### config.mk
export PLATFORM = asap7
export DESIGN_NAME = jogao_da_velha_top
export DESIGN_NICKNAME = d
export VERILOG_FILES = /design/src/rtl/jogao_pkg.sv /design/src/rtl/hex7seg.sv /design/src/rtl/verifica_linha3x3.sv /design/src/rtl/jogao_da_velha_top.sv
export SDC_FILE = /design/constraint.sdc
export NUM_CORES = 2
export LEC_CHECK = 0
export BUFFER_PORTS_ARGS = -buffer_cell BUFx2_ASAP7_75t_R
export CAP_MARGIN = 20
export CORE_MARGIN = 1
export CORE_UTILIZATION = 40
export CORNER = BC
export DETAILED_ROUTE_END_ITERATION = 10
export GPL_TIMING_DRIVEN = 0
export PLACE_DENSITY = 0.58
export SLEW_MARGIN = 0
export SYNTH_ARGS = -nofsm -noshare
export SYNTH_HDL_FRONTEND = slang
export SYNTH_HIERARCHICAL = 1
export SYNTH_MINIMUM_KEEP_SIZE = 0
export SYNTH_SLANG_ARGS = --single-unit
### constraint.sdc
# times in ps, capacitances in fF
create_clock -name clock -period 1397 [get_ports clock]
set_input_delay 69.85 -clock clock [delete_from_list [all_inputs] [get_ports clock]]
set_output_delay 69.85 -clock clock [all_outputs]
set_load 2 [all_outputs]
### src/rtl/jogao_pkg.sv
// rtl/jogao_pkg.sv - shared state codes, cell codes, win lines and helpers for jogao da velha
package jogao_pkg;

  typedef enum logic [3:0] {
    INICIAL      = 4'h0,
    PREPARA      = 4'h1,
    ESPERA_MACRO = 4'h2,
    VALIDA_MACRO = 4'h3,
    ESPERA_MICRO = 4'h4,
    VALIDA_MICRO = 4'h5,
    CHECA_MACRO  = 4'h6,
    CHECA_JOGO   = 4'h7,
    TROCA        = 4'h8,
    FIM          = 4'hF
  } estado_t;

  localparam logic [1:0] VAZIO  = 2'b00;
  localparam logic [1:0] J1     = 2'b01;
  localparam logic [1:0] J2     = 2'b10;
  localparam logic [1:0] EMPATE = 2'b11;

  // Zero-based cell indices of the 8 lines: rows, columns, diagonals
  localparam logic [7:0][2:0][3:0] LINHAS = {
    {4'd2, 4'd4, 4'd6}, {4'd0, 4'd4, 4'd8},
    {4'd2, 4'd5, 4'd8}, {4'd1, 4'd4, 4'd7},
    {4'd0, 4'd3, 4'd6}, {4'd6, 4'd7, 4'd8},
    {4'd3, 4'd4, 4'd5}, {4'd0, 4'd1, 4'd2}
  };

  // Returns {exactly_one_hot, zero-based index of the set bit}
  function automatic logic [4:0] decodifica(input logic [8:0] b);
    logic [3:0] idx;
    logic       ok;
    idx = 4'd0;
    for (int i = 0; i < 9; i++) begin
      if (b[i]) idx = 4'(i);
    end
    ok = (b != 9'd0) && ((b & (b - 9'd1)) == 9'd0);
    return {ok, idx};
  endfunction

  // First board-memory slot of a 1-based macro number (0 maps to macro 1)
  function automatic logic [6:0] base_macro(input logic [3:0] m);
    logic [3:0] mi;
    mi = (m == 4'd0) ? 4'd0 : m - 4'd1;
    return {mi, 3'b000} + {3'b000, mi};
  endfunction

endpackage

### src/rtl/hex7seg.sv
// rtl/hex7seg.sv - hex digit to active-low 7-segment {g,f,e,d,c,b,a}
module hex7seg (
  input  logic [3:0] valor,
  output logic [6:0] seg
);

  always_comb begin
    case (valor)
      4'h0: seg = 7'b1000000;
      4'h1: seg = 7'b1111001;
      4'h2: seg = 7'b0100100;
      4'h3: seg = 7'b0110000;
      4'h4: seg = 7'b0011001;
      4'h5: seg = 7'b0010010;
      4'h6: seg = 7'b0000010;
      4'h7: seg = 7'b1111000;
      4'h8: seg = 7'b0000000;
      4'h9: seg = 7'b0010000;
      4'hA: seg = 7'b0001000;
      4'hB: seg = 7'b0000011;
      4'hC: seg = 7'b1000110;
      4'hD: seg = 7'b0100001;
      4'hE: seg = 7'b0000110;
      default: seg = 7'b0001110;
    endcase
  end

endmodule

### src/rtl/verifica_linha3x3.sv
// rtl/verifica_linha3x3.sv - 3x3 line check for one player plus board-full flag
module verifica_linha3x3 import jogao_pkg::*; (
  input  logic [17:0] celulas,
  input  logic [1:0]  jogador,
  output logic        vitoria,
  output logic        cheio
);

  logic [8:0][1:0] c;

  always_comb begin
    c       = celulas;
    vitoria = 1'b0;
    cheio   = 1'b1;
    for (int l = 0; l < 8; l++) begin
      if (c[LINHAS[l][0]] == jogador && c[LINHAS[l][1]] == jogador &&
          c[LINHAS[l][2]] == jogador) begin
        vitoria = 1'b1;
      end
    end
    for (int i = 0; i < 9; i++) begin
      if (c[i] == VAZIO) cheio = 1'b0;
    end
  end

endmodule

### src/rtl/jogao_da_velha_top.sv
// rtl/jogao_da_velha_top.sv - ultimate tic-tac-toe controller: FSM, 81-cell board, win checks, displays
module jogao_da_velha_top import jogao_pkg::*; (
  input  logic       clock,
  input  logic       reset,
  input  logic       iniciar,
  input  logic [8:0] botoes,
  output logic [8:0] leds,
  output logic       pronto,
  output logic       jogar_macro,
  output logic       jogar_micro,
  output logic       db_tem_jogada,
  output logic [6:0] db_macro,
  output logic [6:0] db_micro,
  output logic [6:0] db_estado,
  output logic [6:0] db_jogador,
  output logic [6:0] db_J,
  output logic       s_out
);

  estado_t          estado_q, estado_d;
  logic             jogador_q, jogador_d;
  logic [3:0]       macro_q, macro_d;
  logic [3:0]       micro_q, micro_d;
  logic [80:0][1:0] cells_q, cells_d;
  logic [8:0][1:0]  status_q, status_d;
  logic [8:0]       botoes_q, botoes_d;
  logic             prev_q, prev_d;
  logic             tem_q, tem_d;
  logic             s_out_q, s_out_d;
  logic [8:0]       leds_q, leds_d;
  logic             pronto_q, pronto_d;
  logic             jogar_macro_q, jogar_macro_d;
  logic             jogar_micro_q, jogar_micro_d;

  logic        tem_jogada;
  logic [4:0]  sel;
  logic [6:0]  base_q, base_d;
  logic [3:0]  mi_q;
  logic [1:0]  codigo;
  logic [17:0] celulas_macro;
  logic        vit_macro, cheio_macro, vit_jogo, cheio_jogo;

  assign tem_jogada = (|botoes) & ~prev_q;
  assign sel        = decodifica(botoes_q);
  assign base_q     = base_macro(macro_q);
  assign mi_q       = (macro_q == 4'd0) ? 4'd0 : macro_q - 4'd1;
  assign codigo     = jogador_q ? J2 : J1;

  always_comb begin
    celulas_macro = '0;
    for (int k = 0; k < 9; k++) begin
      celulas_macro[2*k +: 2] = cells_q[base_q + 7'(k)];
    end
  end

  verifica_linha3x3 u_macro (
    .celulas (celulas_macro),
    .jogador (codigo),
    .vitoria (vit_macro),
    .cheio   (cheio_macro)
  );

  // Draw-status macros never equal a player code, so they cannot form a game line
  verifica_linha3x3 u_jogo (
    .celulas (status_q),
    .jogador (codigo),
    .vitoria (vit_jogo),
    .cheio   (cheio_jogo)
  );

  always_comb begin
    estado_d  = estado_q;
    jogador_d = jogador_q;
    macro_d   = macro_q;
    micro_d   = micro_q;
    cells_d   = cells_q;
    status_d  = status_q;
    botoes_d  = botoes;
    prev_d    = |botoes;
    tem_d     = tem_jogada;
    s_out_d   = 1'b0;

    case (estado_q)
      INICIAL: if (iniciar) estado_d = PREPARA;
      PREPARA: begin
        cells_d   = '0;
        status_d  = '0;
        jogador_d = 1'b0;
        macro_d   = 4'd0;
        micro_d   = 4'd0;
        estado_d  = ESPERA_MACRO;
      end
      ESPERA_MACRO: if (tem_jogada) estado_d = VALIDA_MACRO;
      VALIDA_MACRO: begin
        if (sel[4] && status_q[sel[3:0]] == VAZIO) begin
          macro_d  = sel[3:0] + 4'd1;
          estado_d = ESPERA_MICRO;
        end else begin
          estado_d = ESPERA_MACRO;
        end
      end
      ESPERA_MICRO: if (tem_jogada) estado_d = VALIDA_MICRO;
      VALIDA_MICRO: begin
        if (sel[4] && cells_q[base_q + {3'b000, sel[3:0]}] == VAZIO) begin
          cells_d[base_q + {3'b000, sel[3:0]}] = codigo;
          micro_d  = sel[3:0] + 4'd1;
          estado_d = CHECA_MACRO;
        end else begin
          estado_d = ESPERA_MICRO;
        end
      end
      CHECA_MACRO: begin
        if (vit_macro) begin
          status_d[mi_q] = codigo;
          s_out_d        = 1'b1;
        end else if (cheio_macro) begin
          status_d[mi_q] = EMPATE;
        end
        estado_d = CHECA_JOGO;
      end
      CHECA_JOGO: estado_d = (vit_jogo || cheio_jogo) ? FIM : TROCA;
      TROCA: begin
        jogador_d = ~jogador_q;
        macro_d   = micro_q;
        estado_d  = (status_q[micro_q - 4'd1] == VAZIO) ? ESPERA_MICRO : ESPERA_MACRO;
      end
      FIM: if (iniciar) estado_d = PREPARA;
      default: estado_d = INICIAL;
    endcase

    pronto_d      = (estado_d == FIM);
    jogar_macro_d = (estado_d == ESPERA_MACRO);
    jogar_micro_d = (estado_d == ESPERA_MICRO);
    base_d        = base_macro(macro_d);
    leds_d        = '0;
    for (int k = 0; k < 9; k++) begin
      if (estado_d == ESPERA_MICRO || estado_d == VALIDA_MICRO) begin
        leds_d[k] = (cells_d[base_d + 7'(k)] != VAZIO);
      end else begin
        leds_d[k] = (status_d[k] != VAZIO);
      end
    end
  end

  always_ff @(posedge clock or posedge reset) begin
    if (reset) begin
      estado_q      <= INICIAL;
      jogador_q     <= 1'b0;
      macro_q       <= 4'd0;
      micro_q       <= 4'd0;
      cells_q       <= '0;
      status_q      <= '0;
      botoes_q      <= '0;
      prev_q        <= 1'b0;
      tem_q         <= 1'b0;
      s_out_q       <= 1'b0;
      leds_q        <= '0;
      pronto_q      <= 1'b0;
      jogar_macro_q <= 1'b0;
      jogar_micro_q <= 1'b0;
    end else begin
      estado_q      <= estado_d;
      jogador_q     <= jogador_d;
      macro_q       <= macro_d;
      micro_q       <= micro_d;
      cells_q       <= cells_d;
      status_q      <= status_d;
      botoes_q      <= botoes_d;
      prev_q        <= prev_d;
      tem_q         <= tem_d;
      s_out_q       <= s_out_d;
      leds_q        <= leds_d;
      pronto_q      <= pronto_d;
      jogar_macro_q <= jogar_macro_d;
      jogar_micro_q <= jogar_micro_d;
    end
  end

  assign leds          = leds_q;
  assign pronto        = pronto_q;
  assign jogar_macro   = jogar_macro_q;
  assign jogar_micro   = jogar_micro_q;
  assign db_tem_jogada = tem_q;
  assign s_out         = s_out_q;
  assign db_J          = 7'b1100001;

  hex7seg u_hex_macro   (.valor(macro_q),                      .seg(db_macro));
  hex7seg u_hex_micro   (.valor(micro_q),                      .seg(db_micro));
  hex7seg u_hex_estado  (.valor(estado_q),                     .seg(db_estado));
  hex7seg u_hex_jogador (.valor(jogador_q ? 4'd2 : 4'd1),      .seg(db_jogador));

endmodule

### asap7_excerpts/config.mk
# Excerpt of asap7/config.mk
# A value set with ?= is a default, which the design's own settings replace.
export DONT_USE_CELLS          = *x1p*_ASAP7* *xp*_ASAP7*
export DONT_USE_CELLS          += SDF* ICG*
export PLACE_DENSITY ?= 0.60
export MIN_ROUTING_LAYER       ?= M2
export MIN_CLK_ROUTING_LAYER   ?= M4
export MAX_ROUTING_LAYER       ?= M7
### asap7_excerpts/tech.lef
# Excerpt of asap7/lef/asap7_tech_1x_201209.lef
LAYER M1
  TYPE ROUTING ;
  DIRECTION VERTICAL ;
  PITCH 0.036 ;
  WIDTH 0.018 ;
END M1
LAYER M2
  TYPE ROUTING ;
  DIRECTION HORIZONTAL ;
  WIDTH 0.018 ;
  PITCH 0.045 0.036 ;
END M2
LAYER M3
  TYPE ROUTING ;
  DIRECTION VERTICAL ;
  PITCH 0.036 ;
  WIDTH 0.018 ;
END M3
LAYER M4
  TYPE ROUTING ;
  DIRECTION HORIZONTAL ;
  PITCH 0.048 ;
  WIDTH 0.024 ;
END M4
LAYER M5
  TYPE ROUTING ;
  DIRECTION VERTICAL ;
  PITCH 0.048 ;
  WIDTH 0.024 ;
END M5
LAYER M6
  TYPE ROUTING ;
  DIRECTION HORIZONTAL ;
  PITCH 0.064 ;
  WIDTH 0.032 ;
END M6
LAYER M7
  TYPE ROUTING ;
  DIRECTION VERTICAL ;
  PITCH 0.064 ;
  WIDTH 0.032 ;
  TYPE ROUTING ;
  DIRECTION VERTICAL ;
END M7
# Excerpt of asap7/lef/asap7sc7p5t_28_R_1x_220121a.lef
SITE asap7sc7p5t
  CLASS CORE ;
  SIZE 0.054 BY 0.270 ;
END asap7sc7p5t
### asap7_excerpts/setRC.tcl
# Excerpt of asap7/setRC.tcl
# Resistance in kohm and capacitance in fF, per um of wire. Final timing uses extracted values instead.
set_layer_rc -layer M2 -resistance 4.62311E-02 -capacitance 1.84542E-01
set_layer_rc -layer M3 -resistance 3.63251E-02 -capacitance 1.53955E-01
set_layer_rc -layer M4 -resistance 2.03083E-02 -capacitance 1.89434E-01
set_layer_rc -layer M5 -resistance 1.93005E-02 -capacitance 1.71593E-01
set_layer_rc -layer M6 -resistance 1.18619E-02 -capacitance 1.76146E-01
set_layer_rc -layer M7 -resistance 1.25311E-02 -capacitance 1.47030E-01
set_wire_rc -signal -resistance 3.23151E-02 -capacitance 1.73323E-01
set_wire_rc -clock -resistance 5.13971E-02 -capacitance 1.44549E-01
### asap7_excerpts/cells.lib
/* An excerpt, not the whole library; the values are those that the flow read. Cells: for some kinds
   of gate, the type with the most total area after synthesis. It also covers part of the worst
   setup path after layout. Some of that path's arcs have their delay table, with only the index
   points near the path's slews and loads. Units and nominal conditions, the same in each file, are
   given once. Everything else is left out. */
/* asap7/lib/NLDM/asap7sc7p5t_AO_RVT_FF_nldm_211120.lib.gz */
library (asap7sc7p5t_AO_RVT_FF_nldm_211120) {
  delay_model : table_lookup;
  capacitive_load_unit (1,ff);
  leakage_power_unit : "1pW";
  time_unit : "1ps";
  voltage_unit : "1V";
  nom_temperature : 0;
  nom_voltage : 0.77;
  operating_conditions (PVT_0P77V_0C) {
    process : 1;
    temperature : 0;
    voltage : 0.77;
  }
  lu_table_template (delay_template_7x7_x1) {
    variable_1 : input_net_transition;
    variable_2 : total_output_net_capacitance;
  }
  cell (AO21x1_ASAP7_75t_R) {
    area : 0.08748;
    leakage_power () {
      value : 82.0151;
    }
    pin (Y) {
      direction : output;
      function : "(A1 * A2) + (B)";
    }
    pin (A1) {
      direction : input;
      capacitance : 0.620008;
      rise_capacitance : 0.620008;
      fall_capacitance : 0.611597;
    }
    pin (A2) {
      direction : input;
      capacitance : 0.634173;
      rise_capacitance : 0.634173;
      fall_capacitance : 0.634001;
    }
    pin (B) {
      direction : input;
      capacitance : 0.634463;
      rise_capacitance : 0.626818;
      fall_capacitance : 0.634463;
    }
  }
  cell (AO31x2_ASAP7_75t_R) {
    area : 0.23328;
    pin (Y) {
      direction : output;
      function : "(A1 * A2 * A3) + (B)";
      timing () {
        related_pin : "A1";
        timing_sense : positive_unate;
        timing_type : combinational;
        cell_fall (delay_template_7x7_x1) {
          index_1 ("20, 40");
          index_2 ("11.52, 23.04");
          values ( \
            "29.0511, 42.5077", \
            "32.0622, 45.6251" \
          );
        }
      }
    }
    pin (A1) {
      direction : input;
      capacitance : 1.23661;
      rise_capacitance : 1.22024;
      fall_capacitance : 1.23661;
    }
    pin (A2) {
      direction : input;
      capacitance : 1.15767;
      rise_capacitance : 1.15767;
      fall_capacitance : 1.15603;
    }
    pin (A3) {
      direction : input;
      capacitance : 1.1476;
      rise_capacitance : 1.1476;
      fall_capacitance : 1.14603;
    }
    pin (B) {
      direction : input;
      capacitance : 0.995971;
      rise_capacitance : 0.995971;
      fall_capacitance : 0.99529;
    }
  }
}
/* asap7/lib/NLDM/asap7sc7p5t_INVBUF_RVT_FF_nldm_220122.lib.gz */
library (asap7sc7p5t_INVBUF_RVT_FF_nldm_211120) {
  lu_table_template (delay_template_7x7_x1) {
    variable_1 : input_net_transition;
    variable_2 : total_output_net_capacitance;
  }
  cell (BUFx2_ASAP7_75t_R) {
    area : 0.0729;
    pin (Y) {
      direction : output;
      function : "A";
      timing () {
        related_pin : "A";
        timing_sense : positive_unate;
        timing_type : combinational;
        cell_fall (delay_template_7x7_x1) {
          index_1 ("5, 10, 20, 40, 80");
          index_2 ("5.76, 11.52, 23.04");
          values ( \
            "19.421, 26.363, 39.8217", \
            "21.0313, 27.9712, 41.4448", \
            "24.1683, 31.066, 44.5322", \
            "29.1814, 36.1697, 49.6531", \
            "36.0939, 43.2757, 56.7233" \
          );
        }
      }
    }
    pin (A) {
      direction : input;
      capacitance : 0.577042;
      rise_capacitance : 0.577042;
      fall_capacitance : 0.576706;
    }
  }
}
/* asap7/lib/NLDM/asap7sc7p5t_SIMPLE_RVT_FF_nldm_211120.lib.gz */
library (asap7sc7p5t_SIMPLE_RVT_FF_nldm_250407) {
  lu_table_template (delay_template_7x7) {
    variable_1 : input_net_transition;
    variable_2 : total_output_net_capacitance;
  }
  cell (AND2x2_ASAP7_75t_R) {
    area : 0.08748;
    cell_leakage_power : 91.3895;
    leakage_power () {
      value : 91.3895;
    }
    pin (Y) {
      direction : output;
      function : "(A * B)";
    }
    pin (A) {
      direction : input;
      capacitance : 0.565527;
      rise_capacitance : 0.565527;
      fall_capacitance : 0.554236;
    }
    pin (B) {
      direction : input;
      capacitance : 0.577011;
      rise_capacitance : 0.576139;
      fall_capacitance : 0.577011;
    }
  }
  cell (NOR2x1_ASAP7_75t_R) {
    area : 0.08748;
    pin (Y) {
      direction : output;
      function : "(!A * !B)";
      timing () {
        related_pin : "A";
        timing_sense : negative_unate;
        timing_type : combinational;
        cell_fall (delay_template_7x7) {
          index_1 ("20, 40, 80");
          index_2 ("2.88, 5.76, 11.52");
          values ( \
            "16.8839, 23.7075, 37.1277", \
            "21.8466, 29.9675, 43.6113", \
            "28.4973, 39.1519, 55.9191" \
          );
        }
      }
    }
    pin (A) {
      direction : input;
      capacitance : 1.08944;
      rise_capacitance : 1.05275;
      fall_capacitance : 1.08944;
    }
    pin (B) {
      direction : input;
      capacitance : 1.10419;
      rise_capacitance : 1.10419;
      fall_capacitance : 1.10223;
    }
  }
  cell (OR4x1_ASAP7_75t_R) {
    area : 0.10206;
    pin (Y) {
      direction : output;
      function : "(A) + (B) + (C) + (D)";
      timing () {
        related_pin : "A";
        timing_sense : positive_unate;
        timing_type : combinational;
        cell_fall (delay_template_7x7) {
          index_1 ("5, 10");
          index_2 ("0.72, 1.44, 2.88, 5.76");
          values ( \
            "21.6998, 24.5747, 29.284, 37.2037", \
            "22.7491, 25.6279, 30.3266, 38.2458" \
          );
        }
      }
    }
    pin (A) {
      direction : input;
      capacitance : 0.65693;
      rise_capacitance : 0.65693;
      fall_capacitance : 0.65538;
    }
    pin (B) {
      direction : input;
      capacitance : 0.613645;
      rise_capacitance : 0.602144;
      fall_capacitance : 0.613645;
    }
    pin (C) {
      direction : input;
      capacitance : 0.612334;
      rise_capacitance : 0.599666;
      fall_capacitance : 0.612334;
    }
    pin (D) {
      direction : input;
      capacitance : 0.630443;
      rise_capacitance : 0.61667;
      fall_capacitance : 0.630443;
    }
  }
}
/* asap7/lib/NLDM/asap7sc7p5t_SEQ_RVT_FF_nldm_220123.lib */
library (asap7sc7p5t_SEQ_RVT_FF_nldm_220123) {
  cell (DFFASRHQNx1_ASAP7_75t_R) {
    area : 0.37908;
    leakage_power () {
      value : 190.671;
    }
    pin (QN) {
      direction : output;
      function : "IQN";
    }
    pin (CLK) {
      direction : input;
      capacitance : 0.503152;
      rise_capacitance : 0.503152;
      fall_capacitance : 0.502958;
    }
    pin (D) {
      direction : input;
      capacitance : 0.623429;
      rise_capacitance : 0.623429;
      fall_capacitance : 0.620511;
    }
    pin (RESETN) {
      direction : input;
      capacitance : 0.802909;
      rise_capacitance : 0.802909;
      fall_capacitance : 0.800303;
    }
    pin (SETN) {
      direction : input;
      capacitance : 1.16446;
      rise_capacitance : 1.16211;
      fall_capacitance : 1.16446;
    }
    ff (IQN,IQNN) {
      clear : "!SETN";
      clocked_on : "CLK";
      next_state : "!D";
      preset : "!RESETN";
    }
  }
}
After elaboration in Yosys (flattened, before gate mapping)

Memories as Yosys holds them, arrays and structs flattened.
Cells that the tools add are included.

Bits in read-only memories: 448
Register bits after elaboration: 217
Logic and storage cells: 402
Output and inout bits: 49
Bits in latches: 0
Bits in writable memories: 0
Bits of input ports: 12
Memories: 4

Memory list:

| memory           | depth | width | rd ports | clocked after Yosys merged registers in | write ports | line         | text |
|---|---|---|---|---|---|---|---|
| (name not given) | 16    | 7     | 1        | 0                                       | 0           | hex7seg.sv:8 | `case (valor)` |
| (name not given) | 16    | 7     | 1        | 0                                       | 0           | hex7seg.sv:8 |  |
| (name not given) | 16    | 7     | 1        | 0                                       | 0           | hex7seg.sv:8 |  |
| (name not given) | 16    | 7     | 1        | 0                                       | 0           | hex7seg.sv:8 |  |

Reductions and logical operators: 88
Divide/modulo/power cells: 0
Order comparisons: 24
Mux-type cells: 123
Add/sub/neg operators: 24
Bitwise operators: 5
Eq/ne operators: 32
$mul: 0
Shift operators: 0

Operators with widths:

| kind                                                       | number |
|---|---|
| one-hot mux 162 bit (2 select lines)                       | 1 |
| binary-select mux 2 bit (select 7 bit)                     | 19 |
| bitwise mux 162 bit                                        | 1 |
| 2-to-1 mux 162 bit                                         | 1 |
| less-than comparator 7 x 8 -> 1 bit, second input constant | 19 |
| adder 7 x 3 -> 7 bit, second input constant                | 8 |
| 2-to-1 mux 4 bit                                           | 14 |
| 2-to-1 mux 2 bit                                           | 26 |
| 2-to-1 mux 1 bit                                           | 46 |
| logical NOT 2 bit                                          | 21 |
| nonzero test 2 bit                                         | 20 |
| logical AND 1 bit                                          | 37 |
| == test 2 bit                                              | 18 |
| 2-to-1 mux 18 bit                                          | 2 |
| one-hot mux 18 bit (2 select lines)                        | 1 |
| one-hot mux 4 bit (9 select lines)                         | 1 |
| adder 7 x 2 -> 7 bit, second input constant                | 4 |
| == test 4 x 3 -> 1 bit, second input constant              | 6 |
| adder 7 x 4 -> 7 bit                                       | 3 |
| bitwise mux 18 bit                                         | 1 |
| bitwise OR 18 bit                                          | 1 |
| binary-select mux 2 bit (select 4 bit)                     | 2 |
| less-than comparator 4 x 5 -> 1 bit, second input constant | 3 |
| adder 7 x 1 -> 7 bit, second input constant                | 2 |
| 26 further kinds                                           | 39 |

Logic depth before layout (Yosys ltp)

Depth in word-level cells: 22
Gate-level depth with buffers: 35
Depth with buffers taken out: 28

By module

The synthesis kept the hierarchy.

Modules (own cells, without submodules):

| module             | seq. area each (um^2) | cells an instance | instances | area each (um^2) |
|---|---|---|---|---|
| jogao_da_velha_top | 82.260                | 4,064             | 1         | 463.454 |
| hex7seg            | 0.000                 | 32                | 4         | 3.164 |
| verifica_linha3x3  | 0.000                 | 44                | 2         | 6.022 |

Worst setup path before layout

Ideal clock, no wire load.

Kind: register to register
Start point: register macro_q[0]
End point: register leds_q[6], in the netlist leds[6]
Clock period less this slack: 790.8 ps
Setup time: 15.4 ps
Cell stages (with the launch flop): 34
Path slack: 606.2 ps
Path buffers: 10
Data required time: 1,381.6 ps
Arrival time: 775.4 ps
Cell sequence: DFFASRHQNx1 -> BUFx3 -> BUFx2 -> NOR2x1 -> AOI21x1 -> INVx1 -> BUFx2 -> BUFx2 -> BUFx2 -> BUFx2 -> BUFx2 -> AO21x1 -> OA21x2 -> MAJx2 -> FAx1 -> INVx1 -> OR3x1 -> AO21x1 -> AND3x1 -> OA222x2 -> AOI211x1 -> AO211x2 -> BUFx6f -> AND3x1 -> BUFx3 -> BUFx6f -> OAI21x1 -> AOI22x1 -> AO32x1 -> OA22x2 -> OA211x2 -> OR3x1 -> OA211x2 -> AOI211x1

Longest elaborated chain between the ends: 21
Elaborated cells between the ends (all ways): 121
Those cells by class: 14 x add/sub; 4 x order compare; 11 x eq/ne; 57 x mux; 1 x bitwise; 34 x reduce/logical

RTL lines:

| element                                                        | line                                             | text |
|---|---|---|
| from (decl)                                                    | jogao_da_velha_top.sv:22                         | `logic [3:0] macro_q, macro_d;` |
| from (signal assigned)                                         | jogao_da_velha_top.sv:164                        | `macro_q <= macro_d;` |
| subtractor 4 x 1 -> 4 bit or logical NOT 4 bit (tied branches) | jogao_pkg.sv:45, jogao_da_velha_top.sv:46        |  |
| 2-to-1 mux 4 bit                                               | jogao_pkg.sv:45, jogao_da_velha_top.sv:46        |  |
| adder 7 x 4 -> 7 bit                                           | jogao_pkg.sv:46                                  | `return {mi, 3'b000} + {3'b000, mi};` |
| adder 7 x 2 -> 7 bit or adder 7 x 1 -> 7 bit (tied branches)   | jogao_da_velha_top.sv:52                         | `celulas_macro[2*k +: 2] = cells_q[base_q + 7'(k)];` |
| binary-select mux 2 bit (select 7 bit)                         | jogao_da_velha_top.sv:52                         |  |
| 2-to-1 mux 2 bit (implied by the code)                         | jogao_da_velha_top.sv:52                         |  |
| == test 2 bit                                                  | verifica_linha3x3.sv:16, verifica_linha3x3.sv:17 |  |
| logical AND 1 bit (2 in a row)                                 | verifica_linha3x3.sv:16                          | `if (c[LINHAS[l][0]] == jogador && c[LINHAS[l][1]] == jogador &&` |
| 2-to-1 mux 1 bit (8 in a row)                                  | verifica_linha3x3.sv:16                          |  |
| 2-to-1 mux 18 bit                                              | jogao_da_velha_top.sv:113                        | `if (vit_macro) begin` |
| one-hot mux 18 bit (2 select lines)                            | jogao_da_velha_top.sv:83                         | `case (estado_q)` |
| nonzero test 2 bit                                             | jogao_da_velha_top.sv:140                        | `leds_d[k] = (status_d[k] != VAZIO);` |
| 2-to-1 mux 1 bit (*)                                           | jogao_da_velha_top.sv:137                        | `if (estado_d == ESPERA_MICRO \|\| estado_d == VALIDA_MICRO) begin` |
| named net leds_d[6]                                            | jogao_da_velha_top.sv:30                         | `logic [8:0] leds_q, leds_d;` |
| to (signal assigned)                                           | jogao_da_velha_top.sv:172                        | `leds_q <= leds_d;` |
| to (decl)                                                      | jogao_da_velha_top.sv:30                         |  |

Mark *: on every way through the listed nets, which the timed path passes. The rest lies on a longest branch. The select of a mux whose other input is x is not followed.
A chain may end at the register's enable or synchronous reset.

Final worst setup path

Start point: register macro_q[0]
End point: register leds_q[7], in the netlist leds[7]

Same word-level chain as after synthesis.

Cells and area after synthesis, for the excerpt's cell types

Cells by type:

| library cell     | number | area of all instances (um^2) |
|---|---|---|
| DFFASRHQNx1      | 217    | 82.260 |
| AO21x1           | 469    | 41.028 |
| AND2x2           | 434    | 37.966 |
| BUFx2            | 386    | 28.139 |
| AO31x2           | 53     | 12.364 |
| NOR2x1           | 115    | 10.060 |
| OR4x1            | 42     | 4.287 |
| other types (49) | 2,564  | 272.048 |
| all cells        | 4,280  | 488.153 |

Worst setup path after layout, arc by arc

With extracted wires. A load is pins plus wire; the timer also models wire resistance, so a delay can differ from the table's value at that load.

Kind: register to register
Launch clock arrival: 68.6 ps

Arcs:

| library cell   | pins    | edges      | input wire delay (ps) | input transition (ps) | fanout | output load (fF) | arc delay (ps) | output arrival (ps) |
|---|---|---|---|---|---|---|---|---|
| DFFASRHQNx1    | CLK->QN | rise->rise | 0.0                   | 15.3                  | 4      | 7.12             | 61.8           | 130.3 |
| BUFx3          | A->Y    | rise->rise | 2.3                   | 54.6                  | 10     | 10.82            | 29.5           | 162.1 |
| BUFx2          | A->Y    | rise->rise | 0.4                   | 27.4                  | 10     | 11.47            | 31.5           | 194.1 |
| NOR2x1         | A->Y    | rise->fall | 2.1                   | 39.8                  | 4      | 6.87             | 31.7           | 227.8 |
| AOI21x1        | B->Y    | fall->rise | 1.0                   | 44.9                  | 7      | 5.52             | 31.9           | 260.6 |
| INVx1          | A->Y    | rise->fall | 0.7                   | 43.9                  | 2      | 1.26             | 12.4           | 273.7 |
| BUFx2          | A->Y    | fall->fall | 0.0                   | 15.6                  | 10     | 7.84             | 24.5           | 298.2 |
| BUFx2          | A->Y    | fall->fall | 2.1                   | 24.9                  | 10     | 10.00            | 29.9           | 330.2 |
| BUFx2          | A->Y    | fall->fall | 1.4                   | 30.1                  | 10     | 11.03            | 31.7           | 363.2 |
| BUFx2          | A->Y    | fall->fall | 3.6                   | 34.8                  | 10     | 9.74             | 32.0           | 398.9 |
| BUFx2          | A->Y    | fall->fall | 1.2                   | 29.7                  | 10     | 10.34            | 31.3           | 431.4 |
| AO21x1         | A2->Y   | fall->fall | 1.3                   | 31.3                  | 1      | 0.71             | 19.5           | 452.2 |
| [9 not listed] | n/a     | n/a        | n/a                   | n/a                   | n/a    | n/a              | n/a            | n/a |
| AO211x2        | B->Y    | fall->fall | 0.3                   | 28.9                  | 1      | 3.45             | 24.6           | 762.3 |
| BUFx6f         | A->Y    | fall->fall | 1.3                   | 14.5                  | 10     | 12.76            | 17.7           | 781.3 |
| BUFx4f         | A->Y    | fall->fall | 3.5                   | 19.2                  | 10     | 13.69            | 24.1           | 808.9 |
| AO31x2         | A1->Y   | fall->fall | 0.6                   | 21.8                  | 10     | 18.04            | 32.9           | 842.4 |
| OAI21x1        | A1->Y   | fall->rise | 4.1                   | 54.7                  | 3      | 4.67             | 31.5           | 878.0 |
| NAND3x1        | B->Y    | rise->fall | 0.9                   | 42.9                  | 2      | 1.95             | 13.9           | 892.8 |
| OA211x2        | B->Y    | fall->fall | 0.4                   | 21.6                  | 1      | 0.64             | 29.2           | 922.5 |
| AO32x1         | B2->Y   | fall->fall | 0.1                   | 9.4                   | 2      | 5.42             | 34.4           | 956.9 |
| OA22x2         | B2->Y   | fall->fall | 1.7                   | 33.3                  | 1      | 0.52             | 25.4           | 984.0 |
| OA211x2        | C->Y    | fall->fall | 0.0                   | 6.9                   | 1      | 0.77             | 26.4           | 1,010.4 |
| OR4x1          | A->Y    | fall->fall | 0.1                   | 9.4                   | 1      | 1.46             | 25.5           | 1,036.0 |
| AOI21x1        | A2->Y   | fall->rise | 0.2                   | 13.9                  | 1      | 0.78             | 9.7            | 1,045.8 |

Arrival time: 1,045.9 ps
Data required time: 1,451.7 ps
Path slack: 405.8 ps

==> key figures <==
Status
  – Status: complete, no violations

Logic synthesis
  – Post-synthesis register bit count: 217
  – Post-synth top area share: 16.9%
  – Mapped Area: 488 sq um
  – Synth area leaders: DFFASRHQNx1, AO21x1, AND2x2
  – Sequential area share after synthesis: 16.9%
  – Main synth FF type: DFFASRHQNx1
  – Dominant cell type by area after synthesis: DFFASRHQNx1
  – Synth async-reset ratio: 100%
  – Commonest cells in the netlist: AO21x1, AND2x2, BUFx2
  – Yosys cell types: 56
  – Ys Warns: 38
  – Most frequent cell after synthesis: AO21x1
  – Syn Inst Count: 4280
  – Syn avg cell area: 0.114 sq um

Placed design
  – Place WS: 439 ps
  – Area after DPL: 513 sq um
  – Hpwl dp: 18900 microns
  – Port Buffer Count: 52
  – Routability congestion estimate: 0.736

Timing
  – Final Hold Viols: 0
  – Layout Skew: 7.36 ps
  – Relative slew slack: 47.5%
  – Fin. max-slew vios: 0
  – Least-Margin Pin Slew: 168 ps
  – Final Setup Violations: 0
  – Setup TNS: 0 ps
  – RSZ-0062 raised after global routing: false
  – Min cycle time layout: 991 ps
  – Tcrit/Tclk final: 71.0%
  – Top achievable clock speed: 1010 MHz
  – Final hold slack: 10.8 ps
  – Fin worst setup slack: 406 ps

Clock tree
  – Sink Count: 217
  – Worst-skew pair later-pin latency: 70 ps
  – Clk root buf: BUFx8
  – Clock slew at reported path FFs: 15 ps
  – CTS tree: built
  – H-tree lvl count: 1
  – CTS buffer count: 16
  – Clk buf depth: 3

Pwr
  – Switching share of power: 51.0%
  – VDD IR-drop max: 1.05 mV
  – Pwr per Cell Area: 2200 nW/um^2
  – Clock power share: 19.5%
  – LEAKAGE: 377 nW
  – NetSw: 0.584 mW
  – Internal power: 0.559 mW
  – Register share of total power: 11.9%
  – Comb power frac: 68.6%

Final layout
  – Final Cell Area: 520 sq um
  – NumNets Final: 4607
  – Layout area overhead: 6.57%
  – N_diodes: 0
  – Post-layout util: 42.8%
  – Fill count: 6675
  – Share of layout cells above drive strength 1: 40.6%

Routing
  – DRT Wirelength: 23500 microns
  – Drt first pass iters: 6
  – Routed length per instance: 4.76 microns
  – Via density: 10.3
  – DRC viols: 0
  – First DRT Iteration DRCs: 1741
  – DRT antenna net count: 0
  – Via count: 50900

Floorplanning
  – Overall die height: 36.9 microns
  – Core Footprint: 1220 sq um
  – Initial Utilization: 40.2%
  – Die W: 36.9 microns
  – Rows: 129
  – Die area: 1360 sq um
  – I/O pin cnt: 61

Critical path
  – CP max-delay cell: FAx1
  – Max FO, Critical Path: 10
  – Crit-path max cell delay: 94 ps
  – CP required: 1452 ps
  – Crit path kind: reg2reg
  – Arrival time of the worst setup path: 1046 ps
  – Startpoint Class: register
  – CP dominant cell by count: BUFx2
  – Crit. End Element: register

Flow run
  – Max_cap viols: 0

Global routing
  – Overflow left after global routing: 0
  – Pin count of the biggest net entering global routing: 59
  – First-pass GRT wire length: 30600 microns
  – Tot GR Track Use: 19.6%
  – Vias in the first global route: 40300

Hold path
  – Worst min path class: in2reg
==> state kept, by name, indices dropped and copies added, names as in the netlist <==
signal / flops
macro_q: 4
pronto: 1
db_tem_jogada: 1
leds: 9
prev_q: 1
s_out: 1
jogar_micro: 1
status_q: 18
botoes_q: 9
estado_q: 4
jogador_q: 1
micro_q: 4
cells_q: 162
jogar_macro: 1
==> cell usage in the layout (no fill, tap or decap), drive strengths merged, types with 143 or more instances in the layout <==
cell type    n
AND2       439
DFFASRHQN  217
OA211      212
OR2        143
AO21       477
BUF        535
AND3       188
OR3        258
OA21       301
TIEHI      220
NAND2      283
INV        226
==> through the flow <==
stage,cells,power [mW]
final,4926,1.14
after global routing,4926,1.15
after CTS,4926,1.12
after detailed placement,4889,0.896
after global placement,4885,0.895
after floorplan,4510,0.749
==> per-layer routing <==
| metal | global-route usage [%] | vias up | wire [microns] |
|---|---|---|---|
| M7 | 0.366 | - | 51 |
| M6 | 0.310 | 14 | 97 |
| M5 | 7.81 | 75 | 1580 |
| M4 | 10.1 | 1024 | 4210 |
| M3 | 37.6 | 6132 | 10500 |
| M2 | 40.7 | 27600 | 7010 |
| M1 | - | 16100 | - |
==> power groups by stage <==
stage	logic (mW)	registers (mW)	clock network [mW]
6_report	0.784	0.136	0.223
5_1_grt	0.786	0.136	0.228
4_1_cts	0.759	0.136	0.220
3_5_place_dp	0.757	0.140	0
3_3_place_gp	0.755	0.140	0
2_1_floorplan	0.610	0.139	0
==> kinds of logic (layout without fill, tap and decap cells) <==
kind of cell | Yosys count | count (layout) | share of synthesized area (%)
compound gates | 1783 | 1783 | 43.4
xor+xnor | 56 | 56 | 1.84
fa+ha+maj | 9 | 9 | 0.272
buf+inv | 670 | 763 | 9.19
flops | 217 | 217 | 16.9
other cells | 2 | 232 | 0.0179
simple gates | 1543 | 1543 | 28.4
==> path summary, 6_finish.rpt <==
path	startpoint	slack [ps]	to	cells after the start
max reg2reg	macro_q[0]$_DFF_PP0_	406	leds[7]$_DFF_PP0_	32
min reg2reg	prev_q$_DFF_PP0_	43	db_tem_jogada$_DFF_PP0_	1
max in group asynchronous	reset	1254	cells_q[86]$_DFF_PP0_	4
min in group asynchronous	reset	12	leds[3]$_DFF_PP0_	2
min	botoes[0]	11	botoes_q[0]$_DFF_PP0_	2
max	macro_q[0]$_DFF_PP0_	406	leds[7]$_DFF_PP0_	32
==> repair_timing <==
action,CTS,global route
hold buffers,9,0
resized for setup,0,0
setup buffers,0,0
hold endpoints to repair,9,0
==> critical path, delay by kind of cell, from the launching register on <==
family | cells | cell delay, ps
buf+inv | 11 | 302
simple gates | 5 | 121
flops | 1 | 62
compound gates | 14 | 343
fa+ha+maj | 2 | 116
==> area by class of cell <==
cell class / instances / area [sq um] / share of cell area (%)
Tie cell: 232 / 10.1 / 1.95
Tap cell: 323 / 9.42 / 1.81
Clock inverter: 6 / 1.04 / 0.199
Clock buffer: 22 / 5.80 / 1.12
Multi-Input combinational cell: 3391 / 361 / 69.4
Timing Repair Buffer: 65 / 5.73 / 1.10
Inverter: 222 / 10.2 / 1.96
Buffer: 448 / 34.7 / 6.67
Sequential cell: 217 / 82.3 / 15.8
No activity file was read; power rests on OpenSTA's default activity.
